[config.mk]
export PLATFORM = ihp-sg13g2
export DESIGN_NAME = quad_snap_ctl
export DESIGN_NICKNAME = d
export VERILOG_FILES = /design/src/rtl/quad_pkg.sv /design/src/rtl/quad_idx_arm.sv /design/src/rtl/quad_snap_ctl.sv
export SDC_FILE = /design/constraint.sdc
export NUM_CORES = 1
export LEC_CHECK = 0
export BUFFER_PORTS_ARGS = -buffer_cell sg13g2_buf_2
export CAP_MARGIN = 5
export CELL_PAD_IN_SITES_DETAIL_PLACEMENT = 1
export CELL_PAD_IN_SITES_GLOBAL_PLACEMENT = 1
export CORE_UTILIZATION = 42
export CTS_CLUSTER_SIZE = 5
export DETAILED_ROUTE_END_ITERATION = 16
export PLACE_DENSITY_LB_ADDON = 0.1
export SYNTH_ARGS = -nofsm -noshare
export SYNTH_HDL_FRONTEND = slang
export SYNTH_HIERARCHICAL = 1
export SYNTH_SLANG_ARGS = --single-unit
[constraint.sdc]
create_clock -name clk -period 1.05 [get_ports clk]
set_input_delay 0.0525 -clock clk [delete_from_list [all_inputs] [get_ports clk]]
set_output_delay 0.0525 -clock clk [all_outputs]
set_load 0.005 [all_outputs]
[src/rtl/quad_pkg.sv]
// Shared types and constants for the quadrature snapshot readout block.
// Feature macro: QUAD_INDEX_ARM_EN selects armed index capture in quad_idx_arm.
package quad_pkg;

  localparam int unsigned CW_DEF   = 14;
  localparam int unsigned NCH_DEF  = 4;
  localparam int unsigned SEEN_BIT = 7;

  localparam logic [1:0] CNT_LO = 2'd0;
  localparam logic [1:0] CNT_HI = 2'd1;
  localparam logic [1:0] IDX_LO = 2'd2;
  localparam logic [1:0] IDX_HI = 2'd3;

  typedef enum logic [1:0] {
    DISARMED = 2'd0,
    ARMED    = 2'd1,
    SEEN     = 2'd2
  } chan_state_t;

  typedef enum logic {
    IDLE  = 1'b0,
    SERVE = 1'b1
  } top_state_t;

  // High byte of a 14-bit value; bits above the value width read as zero.
  function automatic logic [7:0] hi_byte(input logic [13:0] v);
    return {2'b00, v[13:8]};
  endfunction

endpackage

[src/rtl/quad_idx_arm.sv]
// Per-channel index tracking: edge detect plus armed capture FSM or sticky flag.
// Feature macro: QUAD_INDEX_ARM_EN selects the armed-capture variant.
module quad_idx_arm
  import quad_pkg::*;
#(
  parameter int unsigned CW = CW_DEF
) (
  input  logic          clk,
  input  logic          rst_n,
  input  logic          idx_evt,
  input  logic          arm,
  input  logic          clr,
  input  logic [CW-1:0] idx_in,
  output logic          seen,
  output logic [CW-1:0] idx_rep_c
);

  logic evt_q;
  logic edge_c;

  assign edge_c = idx_evt & ~evt_q;

  always_ff @(posedge clk or negedge rst_n) begin
    if (!rst_n) evt_q <= 1'b0;
    else        evt_q <= idx_evt;
  end

`ifdef QUAD_INDEX_ARM_EN
  chan_state_t   state;
  logic [CW-1:0] held;
  logic          unused_clr;

  assign unused_clr = clr;
  assign idx_rep_c  = held;

  // Arm has priority over a coincident edge; snapshots never clear SEEN.
  always_ff @(posedge clk or negedge rst_n) begin
    if (!rst_n) begin
      state <= DISARMED;
      held  <= '0;
      seen  <= 1'b0;
    end else if (arm) begin
      state <= ARMED;
      seen  <= 1'b0;
    end else if (state == ARMED && edge_c) begin
      state <= SEEN;
      seen  <= 1'b1;
      held  <= idx_in;
    end
  end
`else
  logic unused_arm;

  assign unused_arm = arm;
  assign idx_rep_c  = idx_in;

  // Sticky flag: a new edge outranks the snapshot clear in the same cycle.
  always_ff @(posedge clk or negedge rst_n) begin
    if (!rst_n)      seen <= 1'b0;
    else if (edge_c) seen <= 1'b1;
    else if (clr)    seen <= 1'b0;
  end
`endif

endmodule

[src/rtl/quad_snap_ctl.sv]
// Snapshot and byte-serial readout of quadrature count/index values.
// Feature macro: QUAD_INDEX_ARM_EN (armed index capture in quad_idx_arm).
module quad_snap_ctl
  import quad_pkg::*;
#(
  parameter int unsigned NCH = NCH_DEF,
  parameter int unsigned CW  = CW_DEF
) (
  input  logic              clk,
  input  logic              rst_n,
  input  logic [NCH*CW-1:0] cnt_in,
  input  logic [NCH*CW-1:0] idx_in,
  input  logic [NCH-1:0]    idx_evt,
  input  logic [NCH-1:0]    arm,
  input  logic              snap_req,
  input  logic              rd_stb,
  output logic [7:0]        rd_data,
  output logic              rd_last,
  output logic              snap_busy,
  output logic [NCH-1:0]    idx_seen
);

  localparam int unsigned NB = 4 * NCH;
  localparam int unsigned PW = $clog2(NB);
  localparam logic [PW-1:0] LAST = PW'(NB - 1);

  top_state_t    state;
  logic [PW-1:0] ptr;
  logic [PW-1:0] ptr_nxt_c;
  logic [PW-1:0] ch_c;
  logic [7:0]    byte_c;
  logic [CW-1:0] cnt_sh    [NCH];
  logic [CW-1:0] idx_sh    [NCH];
  logic [CW-1:0] idx_rep_c [NCH];
  logic [NCH-1:0] seen_sh;

  for (genvar k = 0; k < NCH; k++) begin : g_ch
    quad_idx_arm #(.CW(CW)) u_idx (
      .clk       (clk),
      .rst_n     (rst_n),
      .idx_evt   (idx_evt[k]),
      .arm       (arm[k]),
      .clr       (snap_req),
      .idx_in    (idx_in[k*CW +: CW]),
      .seen      (idx_seen[k]),
      .idx_rep_c (idx_rep_c[k])
    );
  end

  assign ptr_nxt_c = ptr + PW'(1);
  assign ch_c      = ptr_nxt_c >> 2;

  // Byte the pointer will select after an advancing strobe.
  always_comb begin
    byte_c = '0;
    for (int k = 0; k < NCH; k++) begin
      if (ch_c == PW'(k)) begin
        case (ptr_nxt_c[1:0])
          CNT_LO: byte_c = cnt_sh[k][7:0];
          CNT_HI: begin
            byte_c           = hi_byte(14'(cnt_sh[k]));
            byte_c[SEEN_BIT] = seen_sh[k];
          end
          IDX_LO: byte_c = idx_sh[k][7:0];
          IDX_HI: byte_c = hi_byte(14'(idx_sh[k]));
          default: byte_c = '0;
        endcase
      end
    end
  end

  // Snapshot request outranks a coincident strobe and restarts readout.
  always_ff @(posedge clk or negedge rst_n) begin
    if (!rst_n) begin
      state     <= IDLE;
      ptr       <= '0;
      rd_data   <= '0;
      rd_last   <= 1'b0;
      snap_busy <= 1'b0;
      seen_sh   <= '0;
      for (int k = 0; k < NCH; k++) begin
        cnt_sh[k] <= '0;
        idx_sh[k] <= '0;
      end
    end else if (snap_req) begin
      for (int k = 0; k < NCH; k++) begin
        cnt_sh[k] <= cnt_in[k*CW +: CW];
        idx_sh[k] <= idx_rep_c[k];
      end
      seen_sh   <= idx_seen;
      state     <= SERVE;
      ptr       <= '0;
      rd_data   <= cnt_in[7:0];
      rd_last   <= 1'b0;
      snap_busy <= 1'b1;
    end else begin
      case (state)
        IDLE: ;
        SERVE: begin
          if (rd_stb) begin
            if (rd_last) begin
              state     <= IDLE;
              ptr       <= '0;
              rd_data   <= '0;
              rd_last   <= 1'b0;
              snap_busy <= 1'b0;
            end else begin
              ptr     <= ptr_nxt_c;
              rd_data <= byte_c;
              rd_last <= (ptr_nxt_c == LAST);
            end
          end
        end
        default: begin
          state     <= IDLE;
          snap_busy <= 1'b0;
        end
      endcase
    end
  end

endmodule
==> results of run 1 <==
-- registers in the layout, summed over array words and instances (netlist names) --
register / cells
state: 1
g_ch.u_idx/evt_q: 4
cnt_sh: 56
ptr: 4
snap_busy: 1
idx_sh: 56
rd_data: 8
g_ch.u_idx/seen: 4
rd_last: 1
seen_sh: 4
-- worst max path at each step --
| stage | to | slack [ns] | startpoint | cells past startpoint |
|---|---|---|---|---|
| after floorplan | rd_data[0] | 0.07 | ptr[1] | 5 |
| after global placement | rd_data[2] | -0.01 | ptr[1] | 5 |
| after detailed placement | rd_data[5] | -0.05 | ptr[1] | 6 |
| after CTS | rd_data[5] | 0.0007 | ptr[0] | 6 |
| after global routing | rd_data[5] | -0.05 | ptr[1] | 5 |
| final | rd_data[1] | 0.03 | ptr[1] | 5 |
-- layout make-up --
cell class	count	area [sq um]	area share
clock buffer	49	1500	0.0902
clock inverter	11	59.9	0.00359
inverter	5	34.5	0.00207
multi-input combinational	256	4260	0.256
sequential	139	6810	0.409
timing repair buffer	337	4000	0.240
-- cell usage in the layout (no fill, tap or decap), types with 2 or more instances in the layout --
| cell type | Yosys | layout |
|---|---|---|
| sg13g2_a21oi_1 | 4 | 4 |
| sg13g2_inv_1 | 1 | 12 |
| sg13g2_o21ai_1 | 11 | 11 |
| sg13g2_dlygate4sd3_1 | 0 | 117 |
| sg13g2_nor2_2 | 1 | 2 |
| sg13g2_dfrbpq_1 | 139 | 137 |
| sg13g2_and2_2 | 0 | 2 |
| sg13g2_buf_2 | 12 | 156 |
| sg13g2_nand3_1 | 11 | 11 |
| sg13g2_nor3_1 | 2 | 2 |
| sg13g2_dfrbpq_2 | 0 | 2 |
| sg13g2_mux4_1 | 24 | 24 |
| sg13g2_buf_1 | 68 | 48 |
| sg13g2_a21o_1 | 9 | 9 |
| sg13g2_nand2b_1 | 13 | 13 |
| sg13g2_buf_8 | 3 | 43 |
| sg13g2_buf_16 | 0 | 16 |
| sg13g2_a221oi_1 | 3 | 3 |
| sg13g2_buf_4 | 5 | 6 |
| sg13g2_inv_2 | 4 | 4 |
| sg13g2_nand2_1 | 14 | 14 |
| sg13g2_nor2_1 | 4 | 3 |
| sg13g2_nand4_1 | 8 | 8 |
| sg13g2_a22oi_1 | 16 | 16 |
| sg13g2_xor2_1 | 2 | 2 |
| sg13g2_mux2_1 | 125 | 125 |
-- repair_timing --
| action | CTS | global route |
|---|---|---|
| endpoints found under the hold margin | 130 | 0 |
| hold buffers | 117 | 0 |
| pin swaps | 0 | 3 |
| setup endpoints to repair | 7 | 11 |
| setup buffers | 0 | 2 |
| resized for setup | 4 | 12 |
| cloned | 0 | 0 |
-- layer usage --
layer   up-vias  global-route usage  share of wire
Metal5        -                   0              0
Metal4        0            0.000541         0.0068
Metal3       37               0.133           0.43
Metal2     2173               0.221           0.56
Metal1     2470                   -              -
-- power breakdown --
part           internal (W)  switching (W)  total [W]
clock network       0.00454        0.00196    0.00650
registers           0.00762       0.000196    0.00781
logic              0.000930       0.000474    0.00140
-- stage by stage --
stage / power [W] / setup TNS [ns] / cells / hold slack [ns] / area, sq um
after global routing: 0.0162 / -0.207 / 797 / 0.0534 / 16700
after CTS: 0.0158 / 0 / 795 / 0.0395 / 16600
after global placement: 0.00895 / -0.0136 / 618 / 0.155 / 13100
after floorplan: 0.00849 / 0 / 488 / 0.0847 / 11800
final: 0.0157 / 0 / 797 / 0.0444 / 16700
after detailed placement: 0.00899 / -0.241 / 618 / 0.157 / 13100
-- cell families after synthesis --
| family | after synthesis | share of synthesized area |
|---|---|---|
| xor+xnor | 3 | 0.00368 |
| mux | 149 | 0.269 |
| compound gates | 43 | 0.0395 |
| buf+inv | 93 | 0.0659 |
| flops | 139 | 0.575 |
| simple gates | 61 | 0.0472 |
-- critical path: stages, from the launching register on --
cell,delay [ns]
sg13g2_dfrbpq_2,0.23
sg13g2_buf_8,0.12
sg13g2_buf_8,0.11
sg13g2_mux4_1,0.24
sg13g2_nand2b_1,0.07
sg13g2_nand4_1,0.11
==> impl_metrics.toml, run 1 <==
[clock_network]
clock_sinks = 139
cts_inserted_buffers = 49
clock_tree.buffer_depth = 3
clock-root-buffer = "sg13g2_buf_8"
clk_pin_slew_worst_paths_ns = 0.03
htreeDepth = 5
clock_tree_from_tritoncts = "done"
clock_latency_of_the_later_clocked_register_in_the_worst_skew_pair_ns = 0.37

[grt]
number_of_global_route_vias_before_repair = 5525
grt_antenna_before_repair = 0
overflow = 0
global_route_wire_length_before_repair_mm = 40.4
globalRouteTotalUtil = 0.0863
grt_max_degree = 17

[floorplanning]
io_pins = 138
chipWidth_um = 203
die_height_um = 203
num_tap_cells = 0
initial_utilization = 0.425
core_footprint_sq_um = 27900
dieArea_sq_um = 41200
rows = 44

[min_path]
hold_path.startpoint = "snap_req"
min_to = "g_ch[2].u_idx/seen"
worst_hold_path.num_cells = 4
holdCritPathClass = "in -> reg"

[timing]
timing.final.crit_period_ns = 1.02
final.setup.worst_slack_ns = 0.0335
max_slew.worst_pin.slew_ns = 0.230
setup_repair_after_global_routing_missed_its_margin = "yes"
drv_slew = 0
clock_skew_ns = 0.00432
number_of_max_fanout_violations_in_the_final_report = 1
timing_hold_violations_final = 0
final-setup-viol-count = 0
slew-limit-headroom = 0.908
achievable-frequency_ghz = 0.984
post-route-period-util = 0.968

[yosys]
synthMostInstantiatedCell = "sg13g2_dfrbpq_1"
avgSynthCellArea_sq_um = 24.3
synth-main-ff-cell = "sg13g2_dfrbpq_1"
synth.largest_area_cell = "sg13g2_dfrbpq_1"
synth_top_cell_area_share = 0.575
sequential_share_of_the_synthesized_area = 0.575
netlist_instances = 488
post_synthesis_cell_area_sq_um = 11800
synth.cells.most_frequent = "139 x sg13g2_dfrbpq_1, 125 x sg13g2_mux2_1, 68 x sg13g2_buf_1"
synth_cell_type_count = 29
postSynthRegisterBits = 139
yosys_warning_count = 7
synth.net_count = 612
synthTopCellsByArea = "sg13g2_dfrbpq_1 58%, sg13g2_mux2_1 19%, sg13g2_mux4_1 7.7%"

[placement]
placement.io_buffers = 133
dp_slack_ns = -0.0511
dp_hpwl_mm = 18.9
gpl_congestion = 0.552

[route]
detailroute.wirelength.metal3_mm = 11.3
detail_route.wirelength.metal2_mm = 14.7
detailedRoute.firstPassIterationCount = 4
routed_wl_mm = 26.1
drtAntennaViolNets = 0
detailed_route_vias_per_instance = 5.87
num_vias = 4680
dr_wl_metal4_um = 179
drt-initial-drc-count = 150
post_drt_wl_per_cell_um = 32.8
count_of_unresolved_drc_violations_after_routing = 0

[status]
run_status = "finished, violations left"
failing_checks = "fanout limit"

[critical_path]
timing.critical_path.fanout_max = 8
ff2ff_path_depth = 5
worst_r2r_startpoint = "ptr[1]"
endpoint_type_of_the_worst_setup_path = "flop"
critPathLaunchType = "flop"
timing.reg2reg.setup_slack_ns = 0.03
reg2reg_to = "rd_data[1]"
worst-endpoint-arrival_ns = 1.25
data_required_time_of_the_worst_path_ns = 1.29
timing.setup.critical_path_class = "reg -> reg"

[layout]
syn_to_final_growth_pct = 40.8
n_antenna_cell = 0
drive_above_1_share = 0.292
post-route-util = 0.598
finish.net_count = 912
n_fill_cell = 1521

[power_and_ir_drop]
leakage_nw = 809
pwr_density_nw_per_um2 = 943
ir_drop_mv = 66.9

[flow_run]
timing.max_cap.violations = 0
No activity file was read; power rests on OpenSTA's default activity.
==> run 2: changes to the inputs <==
--- a/config.mk
+++ b/config.mk
@@ -9,6 +9,7 @@
 export CAP_MARGIN = 5
 export CELL_PAD_IN_SITES_DETAIL_PLACEMENT = 1
 export CELL_PAD_IN_SITES_GLOBAL_PLACEMENT = 1
+export CORE_MARGIN = 17
 export CORE_UTILIZATION = 42
 export CTS_CLUSTER_SIZE = 5
 export DETAILED_ROUTE_END_ITERATION = 16
==> impl_metrics.toml, run 2 (same netlist as run 1, synthesis figures left out) <==
[critical_path]
cp.buffers_inverters = 2
data_required_time_of_the_worst_path_ns = 1.29
worst_r2r_startpoint = "ptr[1]"
critPathLaunchType = "flop"
timing.reg2reg.setup_slack_ns = 0.005
timing.critical_path.fanout_max = 8
critPathSlowestCell = "sg13g2_dfrbpq_2"
timing.critical_path.max_delay_family = "simple AND/OR/NAND/NOR gates"
timing.setup.critical_path_class = "reg -> reg"
ff2ff_path_depth = 6
endpoint_type_of_the_worst_setup_path = "flop"
reg2reg_to = "rd_data[5]"
worst-endpoint-arrival_ns = 1.28
timing.critical_path.cells = "buf_16 > and2_2 > nor4_2 > buf_8 > a22oi_1 > nand4_1"
slowest_delay_ns = 0.26

[timing]
drv_slew = 0
achievable-frequency_ghz = 0.957
max_slew.worst_pin.slew_ns = 0.228
number_of_max_fanout_violations_in_the_final_report = 1
post-route-period-util = 0.995
clock_skew_ns = 0.00537
timing_hold_violations_final = 0
setup_repair_after_global_routing_missed_its_margin = "yes"
fin_worst_hold_slack_ns = 0.00764
slew-limit-headroom = 0.909
timing.final.crit_period_ns = 1.04
final-setup-viol-count = 0

[clock_network]
clock_sinks = 139
cts_inserted_buffers = 49
clock_tree.buffer_depth = 3
clk_pin_slew_worst_paths_ns = 0.03
clock-root-buffer = "sg13g2_buf_8"
clock_latency_of_the_later_clocked_register_in_the_worst_skew_pair_ns = 0.37
htreeDepth = 5
clock_tree_from_tritoncts = "done"

[power_and_ir_drop]
leakage_nw = 751
cell_internal_pwr_w = 0.0131
switching_share = 0.166
netSwitchingPower_w = 0.00261
p_comb_frac = 0.092
seqPwrFrac = 0.496
total_power_w = 0.0157
ir_drop_mv = 61.0
pwr_density_nw_per_um2 = 927
clk_pwr_share = 0.411

[grt]
globalRouteTotalUtil = 0.0865
global_route_wire_length_before_repair_mm = 40.0
overflow = 0
grt_antenna_before_repair = 0
grt_max_degree = 17
number_of_global_route_vias_before_repair = 5614

[layout]
largestRegisters = "cnt_sh: 56 flops, idx_sh: 56 flops, rd_data: 8 flops"
syn_to_final_growth_pct = 43.3
non_filler_instance_count_after_layout = 805
finish.net_count = 920
n_antenna_cell = 0
drive_above_1_share = 0.308
leading_cell_types_in_the_layout_fill_and_taps_excluded = "154 x sg13g2_buf_2, 136 x sg13g2_dfrbpq_1, 125 x sg13g2_mux2_1"
layout_commonest_cell = "sg13g2_buf_2"
final_design_area_no_fill_sq_um = 17000

[floorplanning]
initial_utilization = 0.435
io_pins = 138
chipWidth_um = 202
rows = 43
core_footprint_sq_um = 27200
die_height_um = 202
dieArea_sq_um = 40800
num_tap_cells = 0

[route]
drt-initial-drc-count = 196
drtAntennaViolNets = 0
detailedRoute.firstPassIterationCount = 4
count_of_unresolved_drc_violations_after_routing = 0
routed_wl_mm = 26.3
detailed_route_vias_per_instance = 5.84
post_drt_wl_per_cell_um = 32.6
num_vias = 4702

[status]
failing_checks = "fanout limit"
run_status = "finished, violations left"

[placement]
placement.io_buffers = 133
dp_hpwl_mm = 18.4
postPlaceCellArea_sq_um = 13200
gpl_congestion = 0.551
placed_cells = 617

[flow_run]
timing.max_cap.violations = 0

[min_path]
holdCritPathClass = "in -> async"
[run 2: cell type report]
cell class	count	area (sq um)
Inverter	5	36.3
Fill cell	1479	10300
Clock buffer	49	1500
Clock inverter	11	59.9
Timing Repair Buffer	345	4260
Multi-Input combinational cell	256	4300
Sequential cell	139	6810
[run 2: metrics by stage]
| stage | utilization | setup TNS (ns) | setup WS [ns] |
|---|---|---|---|
| floorplan | - | 0 | 0.0718 |
| global placement | 0.485 | -0.221 | -0.0524 |
| detailed placement | 0.485 | -0.526 | -0.0939 |
| CTS | 0.615 | 0 | 0.00334 |
| global route | 0.623 | -0.221 | -0.0435 |
| finish | 0.623 | 0 | 0.00518 |
[run 2: worst max path at each step]
stage	startpoint	endpoint	slack (ns)	depth (start not counted)
5_1_grt	ptr[1]	rd_data[5]	-0.04	6
3_5_place_dp	ptr[1]	rd_data[5]	-0.09	6
2_1_floorplan	ptr[1]	rd_data[0]	0.07	5
6_report	ptr[1]	rd_data[5]	0.005	6
3_3_place_gp	ptr[1]	rd_data[5]	-0.05	6
4_1_cts	state	rd_last	0.003	6
[run 2: per-layer routing]
layer / share of wire / GRT usage / wire length, um
Metal5: 0 / 0 / 0
Metal3: 0.44 / 0.137 / 11500
Metal2: 0.55 / 0.216 / 14500
Metal4: 0.0084 / 0.00173 / 222
[run 2: power groups by stage]
stage / registers, W / logic [W] / clock network, W
floorplan: 0.00778 / 0.000713 / 0
global placement: 0.00786 / 0.00111 / 0
detailed placement: 0.00786 / 0.00114 / 0
CTS: 0.00782 / 0.00142 / 0.00652
global route: 0.00785 / 0.00156 / 0.00678
finish: 0.00781 / 0.00145 / 0.00647
[run 2: timing repair]
item / 4_1_cts / 5_1_grt
endpoints found under the hold margin: 131 / 0
gates resized for setup: 6 / 26
endpoints found under the setup margin: 8 / 11
hold buffers: 119 / 0
pin swaps: 0 / 10
setup buffers: 0 / 10
